`src/rtl/uart_pkg.sv`:
```
// Shared types and helpers for the UART receiver: parity mode, receiver FSM
// states and the clk-cycles-per-oversample-tick calculation.
package uart_pkg;

  typedef enum logic [1:0] {
    PARITY_NONE,
    PARITY_ODD,
    PARITY_EVEN
  } parity_t;

  // Prefixed so the names do not clash with the PARITY/STOP parameters.
  typedef enum logic [2:0] {
    S_IDLE,
    S_START,
    S_DATA,
    S_PARITY,
    S_STOP,
    S_WAIT
  } state_t;

  function automatic int tick_cycles(input real freq, input real baud, input int os);
    return $rtoi(freq / (baud * os));
  endfunction

endpackage

```
`src/rtl/uart_receive_fifo_fifo.sv`:
```
// Synchronous FIFO with registered head word (dat) and valid (stb).
// Capacity is exactly DEPTH words; a push while full succeeds only alongside a pop.
module uart_receive_fifo_fifo #(
  parameter int WIDTH = 8,
  parameter int DEPTH = 4
) (
  input  logic             clk,
  input  logic             rst,
  input  logic             push,
  input  logic [WIDTH-1:0] wdat,
  input  logic             pop,
  output logic [WIDTH-1:0] dat,
  output logic             stb,
  output logic             full,
  output logic             empty
);
  localparam int AW = $clog2(DEPTH);
  localparam int CW = AW + 1;

  logic [WIDTH-1:0] mem [DEPTH];
  logic [AW-1:0]    wp, rp, rp_n;
  logic [CW-1:0]    cnt, cnt_n;
  logic             wr, rd;
  logic [WIDTH-1:0] head_n;

  assign full  = (cnt == CW'(DEPTH));
  assign empty = !stb;
  assign rd    = pop && stb;
  assign wr    = push && (!full || rd);

  always_comb begin
    rp_n   = rp + AW'(rd);
    cnt_n  = cnt + CW'(wr) - CW'(rd);
    // When the pop leaves nothing stored, the incoming word becomes the head.
    head_n = (cnt == CW'(rd)) ? wdat : mem[rp_n];
  end

  always_ff @(posedge clk or negedge rst) begin
    if (!rst) begin
      wp  <= '0;
      rp  <= '0;
      cnt <= '0;
      stb <= 1'b0;
      dat <= '0;
    end else begin
      if (wr) wp <= wp + 1'b1;
      rp  <= rp_n;
      cnt <= cnt_n;
      stb <= (cnt_n != '0);
      if (cnt_n != '0) dat <= head_n;
    end
  end

  always_ff @(posedge clk) begin
    if (wr) mem[wp] <= wdat;
  end

endmodule

```
`src/rtl/uart_receive_fifo.sv`:
```
// Oversampling UART receiver with majority-vote sampling and an output FIFO.
// Optional break detection is enabled by defining UART_BREAK_DETECT_EN.
module uart_receive_fifo
  import uart_pkg::*;
#(
  parameter real     BAUDRATE   = 96e2,
  parameter real     FREQUENCY  = 100e6,
  parameter int      WIDTH      = 8,
  parameter parity_t PARITY     = PARITY_NONE,
  parameter int      STOP       = 1,
  parameter int      OVERSAMPLE = 16,
  parameter int      DEPTH      = 4
) (
  input  logic             clk,
  input  logic             rst,
  input  logic             rxd,
  output logic [WIDTH-1:0] dat,
  output logic             stb,
  input  logic             rdy,
  output logic             err,
  output logic             ovr,
  output logic             brk
);
  localparam int TICK = tick_cycles(FREQUENCY, BAUDRATE, OVERSAMPLE);
  localparam int TW   = (TICK > 1) ? $clog2(TICK) : 1;
  localparam int SW   = $clog2(OVERSAMPLE);
  localparam int BW   = $clog2(WIDTH + 1);
  localparam logic [SW-1:0] S_LO  = SW'(OVERSAMPLE / 2 - 1);
  localparam logic [SW-1:0] S_MID = SW'(OVERSAMPLE / 2);
  localparam logic [SW-1:0] S_HI  = SW'(OVERSAMPLE / 2 + 1);

  logic             s1, s2, s3, fall;
  state_t           state, state_n;
  logic [TW-1:0]    tcnt, tcnt_n;
  logic [SW-1:0]    scnt, scnt_n;
  logic [1:0]       smp, smp_n;
  logic [BW-1:0]    bcnt, bcnt_n;
  logic             snum, snum_n;
  logic [WIDTH-1:0] shf, shf_n;
  logic             par, par_n, perr, perr_n;
  logic             tick, maj, decide;
  logic             push, err_n, ovr_n;
  logic             full, empty, pop;
`ifdef UART_BREAK_DETECT_EN
  logic             one, one_n, brk_n, brk_r;
`endif

  always_ff @(posedge clk or negedge rst) begin
    if (!rst) {s1, s2, s3} <= 3'b111;
    else      {s1, s2, s3} <= {rxd, s1, s2};
  end

  assign fall   = s3 && !s2;
  assign tick   = (tcnt == TW'(TICK - 1));
  assign maj    = (smp[0] & smp[1]) | (smp[0] & s2) | (smp[1] & s2);
  assign decide = tick && (scnt == S_HI);

  always_comb begin
    state_n = state;
    tcnt_n  = tick ? '0 : tcnt + 1'b1;
    scnt_n  = scnt;
    if (tick) scnt_n = (scnt == SW'(OVERSAMPLE - 1)) ? '0 : scnt + 1'b1;
    smp_n   = smp;
    if (tick && (scnt == S_LO || scnt == S_MID)) smp_n = {smp[0], s2};
    bcnt_n  = bcnt;
    snum_n  = snum;
    shf_n   = shf;
    par_n   = par;
    perr_n  = perr;
    push    = 1'b0;
    err_n   = 1'b0;
`ifdef UART_BREAK_DETECT_EN
    one_n   = one;
    brk_n   = 1'b0;
`endif
    // Every decision happens on the third vote; scnt keeps running so the
    // next bit's votes land at the same phase.
    case (state)
      S_IDLE: begin
        if (fall) begin
          state_n = S_START;
          tcnt_n  = '0;
          scnt_n  = '0;
          bcnt_n  = '0;
          snum_n  = 1'b0;
          par_n   = 1'b0;
          perr_n  = 1'b0;
`ifdef UART_BREAK_DETECT_EN
          one_n   = 1'b0;
`endif
        end
      end
      S_START: begin
        if (decide) state_n = maj ? S_IDLE : S_DATA;
      end
      S_DATA: begin
        if (decide) begin
          shf_n  = {maj, shf[WIDTH-1:1]};
          par_n  = par ^ maj;
          bcnt_n = bcnt + 1'b1;
`ifdef UART_BREAK_DETECT_EN
          one_n  = one | maj;
`endif
          if (bcnt == BW'(WIDTH - 1)) state_n = (PARITY != PARITY_NONE) ? S_PARITY : S_STOP;
        end
      end
      S_PARITY: begin
        if (decide) begin
          perr_n  = (PARITY == PARITY_ODD) ? !(par ^ maj) : (par ^ maj);
          state_n = S_STOP;
`ifdef UART_BREAK_DETECT_EN
          one_n   = one | maj;
`endif
        end
      end
      S_STOP: begin
        if (decide) begin
          if (!maj) begin
            state_n = S_WAIT;
`ifdef UART_BREAK_DETECT_EN
            if (one) err_n = 1'b1;
            else     brk_n = 1'b1;
`else
            err_n = 1'b1;
`endif
          end else if (snum == 1'(STOP - 1)) begin
            state_n = S_IDLE;
            if (perr) err_n = 1'b1;
            else      push  = 1'b1;
          end else begin
            snum_n = 1'b1;
          end
        end
      end
      S_WAIT: begin
        if (s2) state_n = S_IDLE;
      end
      default: state_n = S_IDLE;
    endcase
  end

  assign pop   = rdy && !empty;
  assign ovr_n = push && full && !pop;

  always_ff @(posedge clk or negedge rst) begin
    if (!rst) begin
      state <= S_IDLE;
      tcnt  <= '0;
      scnt  <= '0;
      smp   <= 2'b11;
      bcnt  <= '0;
      snum  <= 1'b0;
      par   <= 1'b0;
      perr  <= 1'b0;
      err   <= 1'b0;
      ovr   <= 1'b0;
    end else begin
      state <= state_n;
      tcnt  <= tcnt_n;
      scnt  <= scnt_n;
      smp   <= smp_n;
      bcnt  <= bcnt_n;
      snum  <= snum_n;
      par   <= par_n;
      perr  <= perr_n;
      err   <= err_n;
      ovr   <= ovr_n;
    end
  end

  always_ff @(posedge clk) begin
    shf <= shf_n;
  end

`ifdef UART_BREAK_DETECT_EN
  always_ff @(posedge clk or negedge rst) begin
    if (!rst) begin
      one   <= 1'b0;
      brk_r <= 1'b0;
    end else begin
      one   <= one_n;
      brk_r <= brk_n;
    end
  end
  assign brk = brk_r;
`else
  assign brk = 1'b0;
`endif

  uart_receive_fifo_fifo #(
    .WIDTH(WIDTH),
    .DEPTH(DEPTH)
  ) u_fifo (
    .clk  (clk),
    .rst  (rst),
    .push (push),
    .wdat (shf),
    .pop  (pop),
    .dat  (dat),
    .stb  (stb),
    .full (full),
    .empty(empty)
  );

endmodule

```
`config.mk`:
```
export PLATFORM = asap7
export DESIGN_NAME = uart_receive_fifo
export DESIGN_NICKNAME = d
export VERILOG_FILES = /design/src/rtl/uart_pkg.sv /design/src/rtl/uart_receive_fifo_fifo.sv /design/src/rtl/uart_receive_fifo.sv
export SDC_FILE = /design/constraint.sdc
export NUM_CORES = 1
export LEC_CHECK = 0
export BUFFER_PORTS_ARGS = -buffer_cell BUFx2_ASAP7_75t_R
export CAP_MARGIN = 5
export CELL_PAD_IN_SITES_DETAIL_PLACEMENT = 2
export CELL_PAD_IN_SITES_GLOBAL_PLACEMENT = 2
export CORE_MARGIN = 1.5
export CORE_UTILIZATION = 35
export CORNER = TC
export DETAILED_ROUTE_END_ITERATION = 7
export PLACE_DENSITY_LB_ADDON = 0.2
export REMOVE_ABC_BUFFERS = 1
export SYNTH_ARGS = -nofsm -noshare
export SYNTH_HDL_FRONTEND = slang
export SYNTH_SLANG_ARGS = --single-unit
```
`constraint.sdc`:
```
# times in ps, capacitances in fF
create_clock -name clk -period 705 [get_ports clk]
set_input_delay 141 -clock clk [delete_from_list [all_inputs] [get_ports clk]]
set_output_delay 141 -clock clk [all_outputs]
set_load 1 [all_outputs]
```
* Word-level counts from Yosys, hierarchy flattened
Memories as Yosys holds them, arrays and structs flattened. Cells that the tools add are included. W data, S select, Z words.
Operators by class: $add $sub $neg 7, equal/unequal tests 22, muxes and demuxes 42, bitwise operators 6, reductions and logical operators 23
Operators by type and width (count):
- $mux W10 | 3
- $mux W3 | 9
- $mux W4 | 6
- $pmux W3 S6 | 1
- $mux W1 | 17
- $ne A2 B2 Y1 const B | 8
- $eq A4 B4 Y1 const B | 3
- $add A10 B1 Y10 const B | 1
- $eq A10 B10 Y1 const B | 1
- $eq A3 B3 Y1 const B | 3
- $add A4 B1 Y4 const B | 2
- $eq A4 B3 Y1 const B | 2
- $logic_and A1 B1 Y1 | 8
- $mux W8 | 1
- $pmux W4 S2 | 1
- $reduce_and A8 Y1 | 1
- $eq A3 B2 Y1 const B | 2
- $pmux W1 S2 | 3
- $reduce_and A3 Y1 | 2
- $reduce_bool A2 Y1 | 3
- $reduce_and A4 Y1 | 1
- $add A3 B1 Y3 | 1
- $and A1 B1 Y1 | 3
- $eq A3 B1 Y1 | 1
- other kinds (13) | 17
Word-level totals: register bits after elaboration 55, bits in writable memories 32, input bits 4, word-level logic and storage cells 120, memories 1
Memories:
- u_fifo.mem | depth 4, width 8, rd ports 1, clocked after memory_dff 0, write ports 1, RTL line uart_receive_fifo_fifo.sv:20 | logic [WIDTH-1:0] mem [DEPTH];

* Longest topological paths before layout
Gate-level depths: netlist of the first run.
depth after elaboration 10, mapped depth 9, mapped depth without buffers 9

* Modules after synthesis
A second synthesis of the first run with hierarchy kept.
Second synthesis, totals: cells, all modules 477, area total of the unflattened synthesis 65.085 sq um
Modules (own cells, without submodules):
- uart_receive_fifo_fifo | times used 1, cells an instance 270, area each 36.333 sq um
- uart_receive_fifo | times used 1, cells an instance 207, area each 28.752 sq um

* Least setup slack after synthesis of the first run
Ideal clock, no wire load.
path type input to register, start input rdy, end register u_fifo.stb, library setup time 27.0 ps, arrival 394.1 ps, required time 678.0 ps, setup slack 284.0 ps, cell stages on the path 8, cells stage by stage INVx1 -> OA21x2 -> NOR2x1 -> AND2x2 -> FAx1 -> NAND2x1 -> NOR3x1 -> INVx1
On the way: cells in the longest elaborated chain, start to end 7
Ends and longest elaborated chain:
- start: declaration | RTL line uart_receive_fifo.sv:19 | input logic rdy,
- $logic_and A1 B1 Y1 (*) | RTL line uart_receive_fifo.sv:142 | assign pop = rdy && !empty;
- $logic_and A1 B1 Y1 (*) | RTL line uart_receive_fifo_fifo.sv:28 | assign rd = pop && stb;
- $logic_or A1 B1 Y1 | RTL line uart_receive_fifo_fifo.sv:29 | assign wr = push && (!full || rd);
- $logic_and A1 B1 Y1 | RTL line uart_receive_fifo_fifo.sv:29
- $add A3 B1 Y3 | RTL line uart_receive_fifo_fifo.sv:33 | cnt_n = cnt + CW'(wr) - CW'(rd);
- $sub A3 B1 Y3 (*) | RTL line uart_receive_fifo_fifo.sv:33
- $reduce_bool A3 Y1 (*) | RTL line uart_receive_fifo_fifo.sv:49 | stb <= (cnt_n != '0);
- end signal: assignment | RTL line uart_receive_fifo_fifo.sv:49
- end: declaration | RTL line uart_receive_fifo_fifo.sv:13 | output logic stb,
Mark *: on every way between the ends. The rest lies on a longest branch, timed or not. A chain may end at the register's enable or synchronous reset.

* Final worst setup path of the first run
start register tcnt[4], end register u_fifo.dat[7]
On the way: cells in the longest elaborated chain, start to end 8
Ends and longest elaborated chain:
- start: declaration | RTL line uart_receive_fifo.sv:34 | logic [TW-1:0] tcnt, tcnt_n;
- start signal: assignment | RTL line uart_receive_fifo.sv:159 | tcnt <= tcnt_n;
- $eq A10 B10 Y1 | RTL line uart_receive_fifo.sv:54 | assign tick = (tcnt == TW'(TICK - 1));
- $logic_and A1 B1 Y1 | RTL line uart_receive_fifo.sv:56 | assign decide = tick && (scnt == S_HI);
- $mux W1 | RTL line uart_receive_fifo.sv:117 | if (decide) begin
- $mux W1 | RTL line uart_receive_fifo.sv:78 | case (state)
- $logic_and A1 B1 Y1 | RTL line uart_receive_fifo_fifo.sv:29
- $add A3 B1 Y3 | RTL line uart_receive_fifo_fifo.sv:33
- $sub A3 B1 Y3 | RTL line uart_receive_fifo_fifo.sv:33
- $reduce_bool A3 Y1 | RTL line uart_receive_fifo_fifo.sv:50 | if (cnt_n != '0) dat <= head_n;
- end signal: assignment | RTL line uart_receive_fifo_fifo.sv:50
- end: declaration | RTL line uart_receive_fifo_fifo.sv:12 | output logic [WIDTH-1:0] dat,
Every way passes these cells.

==> summary by stage, run 1 <==
Run status
The flow ran to the end, and the final reports show no timing, DRC or antenna violations.

Logic synthesis
Summing the areas of all and, or, nand and nor instances in the mapped netlist gives 24.5% of the synthesized area. Yosys attributes the largest share of cell area to DFFASRHQNx1_ASAP7_75t_R (27%), DFFHQNx1_ASAP7_75t_R (18%), AOI21x1_ASAP7_75t_R (7.1%), AND2x2_ASAP7_75t_R (6.8%), AOI211x1_ASAP7_75t_R (4.6%). The cell count after synthesis is 441. For this run, the number of Yosys warnings is 1. The synthesized netlist devotes 3.00% of its cell area to XOR and XNOR gates. The combinational family with the most area after synthesis is simple AND/OR/NAND/NOR gates. The mean instance size in the synthesized netlist is between 0.1 and 0.15 µm². The post-synthesis cell type with the largest combined area is DFFASRHQNx1_ASAP7_75t_R.

The sequential-to-total area share from yosys stat is 45.3%. The synthesized netlist occupies a cell area of about 64 µm². The synthesized netlist devotes 20.6% of its cell area to compound gates. Counting distinct cell types in the post-synthesis netlist gives 40. Counting flops and latches in the post-synthesis netlist gives 86.

The most common cell in the netlist is AND2x2_ASAP7_75t_R. The synthesized design devotes to its leading area cell type between 20% and 30% of total area. Of the total synthesized cell area, the portion taken by full adders, half adders and majority gates is less than 1%.

The commonest cells after synthesis are AND2x2_ASAP7_75t_R (50), DFFASRHQNx1_ASAP7_75t_R (46), INVx1_ASAP7_75t_R (46), DFFHQNx1_ASAP7_75t_R (40), AOI21x1_ASAP7_75t_R (39). The dominant synthesized flop cell is DFFASRHQNx1_ASAP7_75t_R. The fraction of registers with async set/reset is 53.5%.

Route
After detailed routing, the number of remaining DRC violations is 0. The routed wire length on M3 is roughly 550 µm. The remaining antenna violation count is 0.

After detailed routing, no signal wire sits above M5. Summed over all nets, wire length on M4 after detailed routing comes to 43 µm. The number of iterations in the first detailed-routing pass is 2. The sum of routed wire length over all layers is between 1000 and 1500 µm.

The length of routed wiring on M2 is around 570 µm. After the first detailed-routing iteration, the DRC count stood at 40. The routed layout has 3884 vias. After detailed routing, the average wire length per cell comes to 1.99 µm. Using the TritonRoute via totals, the vias-per-cell ratio works out to between 6 and 7.

Clocking
The quantity of gates resized following cts is 0. After clock tree synthesis, the clock-pin slew on the worst setup and hold paths is around 27 ps. The TritonCTS clock tree is built. The later pin in the worst-skew pair is clocked with a latency of between 60 and 70 ps.

The number of H-tree branching levels is 3. The root buffer cell chosen for the clock tree is BUFx4_ASAP7_75t_R. The longest clock path from root to sink contains 2 buffers. In this run, CTS created clock tree buffers numbering 9. The number of buffers added to fix hold violations after cts is 0. The CTS sink count is 86. Buffers added to address setup during post-CTS repair amount to 0.

Die
The count of standard-cell rows is 49. The initial standard-cell utilization of the core is a little over a third. Measured along the y axis, the die boundary spans 16.5 µm. The area enclosed by the die boundary is 274 µm². The width of the die is 16.5 µm.

The core area is 179 µm². The number of primary I/O pins is 16.

Finish
The layout has 1011 filler cells. In the final layout, the multi-input gates occupy between 30 and 40 µm². Across the whole layout, storage elements account for between 20 and 30 µm². The final-stage net count is 494.

The number of antenna diodes in the final layout is 0. In the final layout, the share of cells above drive strength 1 is around 29%. From synthesis to final layout, the design area changed by 9.70%.

Critical path
The number of buffers and inverters on the critical path is 0. STA classifies the critical path endpoint as a register. The critical path in this run is classified as reg -> reg. At the worst endpoint, the required time is 765 ps. The delay contributed by the slowest stage of the critical path is 79 ps. STA classifies the critical path startpoint as a register. The signal arrival time at the worst endpoint is 508 ps. Broken down by cell family, the worst path's largest delay share belongs to simple AND/OR/NAND/NOR gates. The maximum fanout along the worst path is 9. Traced cell by cell, the critical path runs through AND2x2 > AND5x1 > AND5x1 > AND2x2 > FAx1 > NAND2x1 > NOR3x1 > OA21x2. The largest individual stage delay along the critical path comes from the cell DFFASRHQNx1_ASAP7_75t_R.

Global route
The via count of the first global-routing pass is roughly 3900. The maximum number of pins on one net before global-route repair is between 40 and 50. The first global-routing pass estimated approximately 2000 µm of wire. The global-route total usage across every layer is under 10%. The overall overflow remaining after global route is 0.

Timing
The part of the cycle the worst path needs is 63.5%. The setup-violating endpoint count in the final report is 0. The final critical delay including setup and external delays is between 400 and 500 ps. The final number of hold-violating endpoints was 0. Static timing analysis puts the maximum clock frequency at between 2 and 2.5 GHz. The worst pin sits at a relative slew slack of 32.4%. For the final database, setup skew stands at 5.16 ps. The final count of pins violating max slew was 0.

Setup repair after global routing left no endpoint under its margin. Adding up every negative setup slack in the final design gives 0 ps. The measured slew at the worst slew-check pin is around 220 ps.

Power
Registers are responsible for 38.4% of the overall power. The static power due to leakage is between 50 and 60 nW. Of the total power, the share spent switching nets is a little over a third. The clock network is responsible for 22.7% of the overall power.

The analysis attributes to net switching a power of around 160 µW. Power spread over the standard cell area amounts to 6550 nW/µm². The completed layout was analyzed and its total power is roughly 460 µW.

The combinational share of power is 38.9%. Cell internal power was estimated by the tool at roughly 300 µW. The worst vdd rail ir drop is 0.00132 V.

Placed design
The placer congestion estimate is 0.535. During placement, the flow inserted port buffers numbering 14. Summed over all nets, the half-perimeter wirelength after detailed placement is 895 µm.

Flow run
Max-cap violations in this run came to 0.

Worst hold path
The min-delay analysis places its worst path in the category reg -> reg.
## sequential cells by signal, summed over array words and instances, names as in the netlist
| register | cells |
|---|---|
| state | 3 |
| u_fifo.rp | 2 |
| perr | 1 |
| err | 1 |
| u_fifo.stb | 1 |
| s2 | 1 |
| u_fifo.dat | 8 |
| u_fifo.cnt | 3 |
| shf | 8 |
| tcnt | 10 |
| par | 1 |
| bcnt | 4 |
| s3 | 1 |
| ovr | 1 |
| scnt | 4 |
| s1 | 1 |
| u_fifo.mem | 32 |
| u_fifo.wp | 2 |
| smp | 2 |
## power by group through the flow
| stage | clock (mW) | combinational, mW | sequential [mW] |
|---|---|---|---|
| after floorplan | 0 | 0.158 | 0.179 |
| after global placement | 0 | 0.178 | 0.182 |
| after detailed placement | 0 | 0.181 | 0.182 |
| after CTS | 0.106 | 0.182 | 0.177 |
| after global routing | 0.111 | 0.191 | 0.179 |
| final | 0.105 | 0.179 | 0.177 |
## worst register-to-register path, stage delays in order, from the launching register on
cell and delay, ps:
DFFASRHQNx1_ASAP7_75t_R 79, AND2x2_ASAP7_75t_R 30, AND5x1_ASAP7_75t_R 50, AND5x1_ASAP7_75t_R 48, AND2x2_ASAP7_75t_R 26, FAx1_ASAP7_75t_R 59
NAND2x1_ASAP7_75t_R 56, NOR3x1_ASAP7_75t_R 59, OA21x2_ASAP7_75t_R 35
## cell families after synthesis
family          after synthesis
other cells                   2
buf+inv                      69
compound gates              103
xor+xnor                     12
simple gates                167
fa+ha+maj                     2
flops                        86
## metal layers
layer / up-vias / global-route usage (%)
M7: - / 0
M6: 0 / 0
M5: 0 / 1.55
M4: 13 / 1.05
M3: 88 / 9.84
M2: 2234 / 13.6
M1: 1549 / -
## metrics by stage
stage / util [%] / cell area, µm² / hold slack, ps / worst slack, ps / std cells
6_report: 39.4 / 70.4 / 45.9 / 257 / 592
5_1_grt: 39.4 / 70.4 / 49.0 / 232 / 592
4_1_cts: 39.4 / 70.4 / 46.3 / 252 / 592
3_5_place_dp: 38.3 / 68.3 / 47.5 / 218 / 576
3_3_place_gp: 38.3 / 68.3 / 46.8 / 222 / 576
2_1_floorplan: - / 64.4 / 46.6 / 284 / 464
## worst paths after layout
path,startpoint,endpoint,slack (ps),cells past startpoint
hold reg to reg,s1$_DFF_PN1_,s2$_DFF_PN1_,46,1
min in group asynchronous,rst,u_fifo.cnt[1]$_DFF_PN0_,118,1
setup / recovery,tcnt[4]$_DFF_PN0_,u_fifo.dat[7]$_DFFE_PN0P_,257,8
max in group asynchronous,rst,s3$_DFF_PN1_,503,1
setup reg to reg,tcnt[4]$_DFF_PN0_,u_fifo.dat[7]$_DFFE_PN0P_,257,8
hold / removal,s1$_DFF_PN1_,s2$_DFF_PN1_,46,1
## layout by cell type (no fill, tap or decap), types with 11 or more instances in the layout
master	synthesis	routed
NAND2x1_ASAP7_75t_R	22	22
DFFHQNx1_ASAP7_75t_R	40	40
AO21x1_ASAP7_75t_R	13	13
OR3x1_ASAP7_75t_R	11	11
BUFx2_ASAP7_75t_R	17	15
AND3x1_ASAP7_75t_R	33	33
OR4x1_ASAP7_75t_R	13	13
BUFx4_ASAP7_75t_R	0	11
AOI21x1_ASAP7_75t_R	39	39
DFFASRHQNx1_ASAP7_75t_R	46	46
INVx1_ASAP7_75t_R	46	46
AOI211x1_ASAP7_75t_R	17	17
AND2x2_ASAP7_75t_R	50	50
TIEHIx1_ASAP7_75t_R	1	46
OA21x2_ASAP7_75t_R	18	18
## layout make-up
class                           instances  share of cell area, %
Multi-Input combinational cell        284                   44.3
Clock buffer                           15                   2.90
Inverter                               47                   2.94
Tie cell                               47                   2.92
Timing Repair Buffer                   14                   1.45
Tap cell                               98                   4.06
Sequential cell                        86                   41.3
Clock inverter                          1                  0.103
Power figures use the tool's default switching activity.
==> run 2: changes to the inputs <==
clock period = 470 ps   (was 705 ps; I/O delays follow)
==> run 2 against run 1 <==
  * Combinational power increased by 60%
  * Global-route usage increased by 0.31 points
  * Worst setup slack got worse by 220 ps
==> summary by stage, run 2 (synthesis gave the netlist of run 1 again) <==
Placed design
The detailed placement HPWL is roughly 910 µm. The number of buffers added on ports is 14. The total instance count after detailed placement is 579. The congestion estimate from routability-driven global placement came to 0.555.

Critical path
The critical path goes through AND2x2 > AND5x1 > AND5x1 > AND2x2 > FAx1 > NAND2x1 > NOR3x1 > OA21x2. The data required time of the critical path is 530 ps. The maximum fanout along the worst path is 9.

For the worst setup path, the data arrival time is 498 ps. Grouping stages by cell kind, the critical path spends the most delay in simple AND/OR/NAND/NOR gates. The kind of end point of the critical path is a register. The cell with the largest stage delay on the worst path is DFFASRHQNx1_ASAP7_75t_R. On the worst path, the slowest cell contributes a delay of 77 ps. The startpoint class of the critical path is a register. The count of buffer and inverter cells on the critical path is 0. The worst setup path is of the reg -> reg kind.

Clocking
Counting along the longest clock path gives a buffer depth of 2. TritonCTS created 9 clock buffers. The H-tree was split into 3 levels. The number of buffers added to fix hold violations after cts is 0. The clock transition at the registers of the reported paths is approximately 26 ps.

The count of buffers added by post-CTS timing repair for setup is 0. The clock net in this run drives a total of 86 sinks. The later-pin clock latency in the skew report is 65 ps. The root buffer selected by CTS is BUFx4_ASAP7_75t_R. The TritonCTS clock tree is built. The quantity of gates resized following cts is 0.

Finish
The library cells used most frequently in the layout, excluding fill and tap cells, are AND2x2_ASAP7_75t_R (50), INVx1_ASAP7_75t_R (46), DFFASRHQNx1_ASAP7_75t_R (46), TIEHIx1_ASAP7_75t_R (46), DFFHQNx1_ASAP7_75t_R (40). Counting flops per register, the top entry is u_fifo.mem. At the end of the flow, the number of nets in the layout was just under 500.

The number of antenna diodes in the final layout is 0. The number of cells in the finished layout apart from fillers is just under 600. In the final layout, the share of cells above drive strength 1 is between 20% and 30%. In the final layout, the registers with the most flip-flops are u_fifo.mem (32), tcnt (10).

Leaving out fill and tap cells, the most frequent cell in the layout is AND2x2_ASAP7_75t_R. Relative to the synthesized area, the layout overhead comes to 9.54%. The register with the most flip-flops in the layout has 32 of them.

Route
The number of iterations in the first detailed-routing pass is 3. For this run, design rule violations remaining after detail routing come to 0. After detailed routing, the average wire length per cell comes to 2.07 µm.

The first routing iteration left 52 violations. Using the TritonRoute via totals, the vias-per-cell ratio works out to between 6 and 7. The sum of routed wire length over all layers is between 1000 and 1500 µm. The detail route stage leaves a number of antenna-violating nets equal to 0. The detailed router placed 3892 vias in this run.

Die
The initial standard-cell utilization of the core is 36.0%. The floorplan step defined a die boundary enclosing 274 µm². After floorplanning, the core was divided into 49 placement rows. The number of primary I/O pins is 16. The width of the die is 16.5 µm. The core area is between 150 and 200 µm². The die is 16.5 µm tall.

Worst hold path
The type of the worst min-delay path is in -> reg.

Global route
The via count of the first global-routing pass is 4014. The first global-routing pass estimated 2030 µm of wire. The overall overflow remaining after global route is 0. The maximum number of pins on one net before global-route repair is 47. For this run, the total global-route usage over all layers was measured as 5.64%.

Timing
Setup repair after global routing left no endpoint under its margin. Hold timing on the final database bottoms out at a slack of 27.0 ps. The setup-violating endpoint count in the final report is 0. Of the available clock period, the critical path in the final layout requires 93.1%. Derived from the worst setup path, the maximum achievable clock frequency is 2.28 GHz. The setup TNS is 0 ps. Between clock sinks in the finished design, the worst skew comes to 4.46 ps. The worst path in the final design needs a cycle of approximately 440 ps, including I/O delays and setup.

The final count of pins violating max slew came to 0. The final number of hold-violating endpoints is 0. The measured slew at the worst slew-check pin is 214 ps. The headroom to the max-slew limit is around 33%.

Run status
The run finished with clean final reports.

Flow run
The max-capacitance violation count is 0.

Power
The worst vdd rail ir drop is 0.00192 V. The ratio of total power to cell area is between 9000 and 10000 nW/µm². The static power due to leakage is ~54 nW.
-- run 2: cell types whose count changed in the layout (fill, tap and decap cells not counted), sizes merged --
| cell | change |
|---|---|
| INV | +2 |
-- run 2: final timing paths --
kind                                        endpoint  depth (start not counted)         startpoint  slack, ps
min in group asynchronous       state[2]$_DFFE_PN0P_                          1                rst         69
hold / removal                          s1$_DFF_PN1_                          1                rxd         27
setup reg to reg           u_fifo.dat[1]$_DFFE_PN0P_                          8  tcnt[4]$_DFF_PN0_         32
max in group asynchronous               s1$_DFF_PN1_                          1                rst        316
hold reg to reg                         s2$_DFF_PN1_                          1       s1$_DFF_PN1_         46
setup / recovery           u_fifo.dat[1]$_DFFE_PN0P_                          8  tcnt[4]$_DFF_PN0_         32
-- run 2: final cells by class --
class / instances / area [µm²]
clock buffer: 12 / 1.53
tie: 47 / 2.06
fill: 1026 / 108
clock inverter: 3 / 0.219
timing repair buffer: 17 / 1.28
sequential: 86 / 29.1
tap: 98 / 2.86
multi-input combinational: 284 / 31.2
inverter: 47 / 2.07
-- run 2: through the flow --
| stage | total power [mW] | cell area [µm²] | worst slack, ps | util [%] |
|---|---|---|---|---|
| floorplan | 0.505 | 64.4 | 73.3 | - |
| global placement | 0.553 | 68.6 | 40.8 | 38.4 |
| detailed placement | 0.558 | 68.6 | 32.8 | 38.4 |
| CTS | 0.692 | 70.3 | 31.7 | 39.4 |
| global route | 0.715 | 70.3 | 10.7 | 39.4 |
| finish | 0.686 | 70.3 | 32.3 | 39.4 |
-- run 2: report_power, final --
part           internal (mW)  total [mW]  switching (mW)  leakage, nW
clock                 0.0641       0.137          0.0732         2.21
sequential             0.236       0.262          0.0262         16.1
combinational          0.130       0.287           0.157         35.2
-- run 2: per-layer routing --
metal / share of wire, % / wire (µm) / track usage [%] / up-vias
M2: 46 / 568 / 13.5 / 2250
M6: 0 / 0 / 0 / 0
M5: 1.8 / 22 / 1.72 / 0
M1: - / - / - / 1554
M7: 0 / 0 / 0 / -
M4: 3.6 / 44 / 1.19 / 17
M3: 48 / 592 / 11.0 / 71
==> run 3: changes to the inputs <==
SYNTH_HIERARCHICAL = 1   (was unset)
SYNTH_MINIMUM_KEEP_SIZE = 0   (was unset)
==> run 3 against run 2 <==
  * Clock power increased by 9%
  * Worst setup slack worse by 12 ps
  * Highest routed layer unchanged
  * Register-to-register slack got worse by 12 ps
  * Final area rose by 3.5%
  * Critical endpoint is now u_fifo/dat[1]$_DFFE_PN0P_
  * Core utilization rose by 0.26 points
  * Total power about the same
  * Maximum frequency shrank 2.6%
==> summary by stage, run 3 <==
Logic synthesis
In the synthesized netlist the dominant register cell turns out to be DFFASRHQNx1_ASAP7_75t_R. Synthesis instantiated 38 different standard cells from the library. The synthesized cell area is 65.1 µm². The sequential-to-total area share from yosys stat is 44.7%. In the synthesized netlist the async set-or-reset flop fraction comes to 53.5%. Counting instances in the post-synthesis netlist gives the leading cell types as INVx1_ASAP7_75t_R (54), DFFASRHQNx1_ASAP7_75t_R (46), AO21x1_ASAP7_75t_R (45), OA21x2_ASAP7_75t_R (41), DFFHQNx1_ASAP7_75t_R (40). The largest total area in the synthesized netlist belongs to DFFASRHQNx1_ASAP7_75t_R.

The average instance in the mapped netlist occupies between 0.1 and 0.15 µm². The top cell type by area accounts for 26.8% of the synthesized area. In this run, synthesis produced a sequential element count of between 80 and 90.

The number of warning messages in the yosys log is 33. Sorting the synthesized cells by area gives the leading types as DFFASRHQNx1_ASAP7_75t_R (27%), DFFHQNx1_ASAP7_75t_R (18%), OA21x2_ASAP7_75t_R (6.4%), AO21x1_ASAP7_75t_R (6.0%), NAND2x1_ASAP7_75t_R (4.8%). INVx1_ASAP7_75t_R is the most common cell in the netlist. Counting every instance in the synthesized netlist gives 477.

Global route
The global-route wire length before repair is 2160 µm. The global-route track usage on M4 is under 10%. Summed over all layers, the global routing overflow is 0.

The layer flagged by global routing as most heavily used is M2. The maximum number of pins on one net before global-route repair is 27. Global routing used between 10% and 20% of the available M3 tracks. Global routing consumed, on the M2 layer, 13.3% of the routing resources. The global-route total usage across every layer is 5.94%. The via count of the first global-routing pass is 4309.

Critical path
The reg-to-reg critical path endpoint is u_fifo/dat[1]$_DFFE_PN0P_. Traced cell by cell, the critical path runs through INVx1 > AND4x1 > AND4x1 > AND4x1 > INVx1 > AO21x1 > AOI21x1 > FAx1 > INVx1 > AOI211x1 > BUFx6f > OR3x1 > OA211x2. The data required time of the critical path is around 530 ps.

The logic depth of the worst register-to-register path is 13. The worst register-to-register path begins at tcnt[1]$_DFF_PN0_. The cell with the largest stage delay on the worst path is DFFASRHQNx1_ASAP7_75t_R. The worst setup path category is reg -> reg. The startpoint class of the critical path is a register. The number of buffers and inverters on the critical path is 4. The register-to-register path setup slack is a little over 20 ps. The worst setup path is captured at a register. Of all nets on the critical path, the largest fanout is 9. Data on the critical path arrives at its endpoint at 508 ps. Broken down by cell family, the worst path's largest delay share belongs to simple AND/OR/NAND/NOR gates. In this design, the stage delay of the slowest critical-path cell is 64 ps.

Placed design
Detailed placement ended at an HPWL of between 900 and 1000 µm. At the placement stage, the worst setup path has a slack of 16.4 ps. The number of buffers added on ports is 14. The cell area after placement is 70.5 µm².

The congestion estimate from routability-driven global placement came to 0.523.

Power
Cell internal power was estimated by the tool at 439 µW. The analysis attributes to cell leakage a power of 59.8 nW. The worst vdd rail ir drop is 0.00181 V.

The ratio of total power to cell area is about 9400 nW/µm². The combinational share of power is just under 40%. The fraction of power consumed by the clock network is around 22%. The fraction of power consumed by sequential logic is 38.8%.

The net switching power figure is about 250 µW. Net switching is 36.1% of the power.

Clocking
The later-pin clock latency in the skew report is 65 ps. The total clock buffers created by CTS is 9. The clock passes through at most 2 buffers. The TritonCTS clock tree is built. The number of H-tree branching levels is 3. Counting every sink on the clock net gives 86.

The clock transition at the registers of the reported paths is 27 ps. The number of hold buffers added after CTS was 0. In this run the clock root is driven by a BUFx4_ASAP7_75t_R.

Finish
The register with the most flip-flops in the layout has 32 of them. u_fifo/mem holds more flip-flops than any other register. The top cell types in the final layout, fill and taps aside, are INVx1_ASAP7_75t_R (53), DFFASRHQNx1_ASAP7_75t_R (46), TIEHIx1_ASAP7_75t_R (46), AO21x1_ASAP7_75t_R (45), OA21x2_ASAP7_75t_R (41).

In the final layout, the share of cells above drive strength 1 is 27.5%. The area occupied by registers is 29.1 µm². Once layout is done, the placed cells without fillers occupy 72.8 µm². The largest registers in the layout are u_fifo/mem (32), tcnt (10). Fill cells in the final layout number 1123.

The final-stage net count is 549. The area used by multi-input combinational logic is 31.5 µm². 0 antenna diodes ended up in the layout. The commonest non-fill, non-tap cell in the layout is INVx1_ASAP7_75t_R. Cells fill 39.6% of the core in the end. The area growth from synthesis to layout is 11.9%.

Timing
The final setup slack of the worst path is 20.6 ps. The headroom to the max-slew limit is 40.6%. The setup-violating endpoint count in the final report is 0.

At the pin with the least slew margin, the transition time is 190 ps. Between clock sinks in the finished design, the worst skew comes to 4.77 ps. The part of the cycle the worst path needs is 95.6%.

The final count of pins violating max slew is 0. The final number of hold-violating endpoints is 0. For the finished layout, the period the worst path requires is about 450 ps. In the final timing run, aggregate negative setup slack is 0 ps.

The fmax is 2.23 GHz.

Route
The number of iterations in the first detailed-routing pass is 3. The number of violations reported at the end of detailed-routing iteration 0 is 101. The detail route stage leaves a number of antenna-violating nets equal to 0.

The number of DRC violations after detailed routing is 0. Dividing the detail-routed via count by the number of cells gives 6.51. Dividing the detail-routed wire length by the instance count gives 2.02 µm.

Summed over all layers, the routed wires come to between 1000 and 1500 µm. The overall via count from detail_route is 4228.

Worst hold path
The worst hold path belongs to the class in -> reg. The number of instances on the worst hold path is 1. The worst hold path terminates at s1$_DFF_PN1_. The worst hold path startpoint is rxd.

Die
Pin placement for this block handled 16 I/O pins. For this configuration, the core starts out at a cell density of 35.4%. After floorplanning, the core was sized to cover 184 µm². In this run the horizontal extent of the chip is 16.6 µm.

The die covers 277 µm². The die height is between 15 and 20 µm. In this run the core area contains 50 standard-cell rows.

Flow run
The max-capacitance violation count is 0.

Run status
The flow ran to the end, and the final reports show no timing, DRC or antenna violations.
## run 3: layout make-up
class                           count  share of cell area [%]
Multi-Input combinational cell    311                    43.3
Clock buffer                       15                    2.60
Tap cell                          100                    4.00
Inverter                           55                    3.36
Timing Repair Buffer               34                    3.88
Tie cell                           47                    2.82
Clock inverter                      1                   0.100
Sequential cell                    86                    40.0
## run 3: per-layer routing
layer,part of all wire (%),vias to the layer above,routed length (µm)
M7,0,-,0
M6,0,0,0
M5,1.6,0,21
M4,2.8,16,37
M3,52,83,687
M2,43,2434,569
M1,-,1695,-
## run 3: cell families (layout without fill, tap and decap cells)
logic type	Yosys count	count (layout)	share of synthesized area (%)
simple gates	162	162	22.8
compound gates	136	136	22.3
flops	86	86	44.7
buf+inv	77	105	6.68
xor+xnor	12	12	2.96
other cells	3	47	0.202
fa+ha+maj	1	1	0.314
## run 3: what timing repair did
item / 4_1_cts / 5_1_grt
setup endpoints to repair: 0 / 8
gates resized for setup: 0 / 5
setup buffers: 0 / 2
endpoints found under the hold margin: 0 / 0
## run 3: worst max-delay path by stage
| stage | end | slack (ps) | startpoint | cells past startpoint |
|---|---|---|---|---|
| after global routing | u_fifo/dat[1]$_DFFE_PN0P_ | -1 | tcnt[1]$_DFF_PN0_ | 13 |
| final | u_fifo/dat[1]$_DFFE_PN0P_ | 21 | tcnt[1]$_DFF_PN0_ | 13 |
| after floorplan | u_fifo/dat[0]$_DFFE_PN0P_ | -51 | tcnt[1]$_DFF_PN0_ | 12 |
| after detailed placement | u_fifo/dat[6]$_DFFE_PN0P_ | 16 | tcnt[9]$_DFF_PN0_ | 13 |
| after global placement | u_fifo/dat[0]$_DFFE_PN0P_ | 23 | tcnt[9]$_DFF_PN0_ | 13 |
| after CTS | u_fifo/dat[6]$_DFFE_PN0P_ | 13 | tcnt[9]$_DFF_PN0_ | 13 |
## run 3: worst reg2reg max path, stage by stage, from the launching register on
cell                     delay, ps
DFFASRHQNx1_ASAP7_75t_R         64
INVx1_ASAP7_75t_R               17
AND4x1_ASAP7_75t_R              31
AND4x1_ASAP7_75t_R              40
AND4x1_ASAP7_75t_R              42
INVx1_ASAP7_75t_R               18
AO21x1_ASAP7_75t_R              26
AOI21x1_ASAP7_75t_R             18
FAx1_ASAP7_75t_R                46
INVx1_ASAP7_75t_R               20
AOI211x1_ASAP7_75t_R            23
BUFx6f_ASAP7_75t_R              33
OR3x1_ASAP7_75t_R               30
OA211x2_ASAP7_75t_R             36
## run 3: metrics by stage
stage | cells | hold WS [ps] | power, mW
after floorplan | 499 | 46.6 | 0.478
after global routing | 649 | 18.2 | 0.714
after global placement | 630 | 47.7 | 0.533
after detailed placement | 630 | 49.5 | 0.539
after CTS | 646 | 22.3 | 0.684
final | 649 | 25.4 | 0.686
## run 3: power groups by stage
| stage | logic (mW) | clock network [mW] | registers [mW] |
|---|---|---|---|
| floorplan | 0.203 | 0 | 0.275 |
| global placement | 0.260 | 0 | 0.273 |
| detailed placement | 0.264 | 0 | 0.274 |
| CTS | 0.265 | 0.152 | 0.267 |
| global route | 0.285 | 0.159 | 0.270 |
| finish | 0.270 | 0.149 | 0.267 |
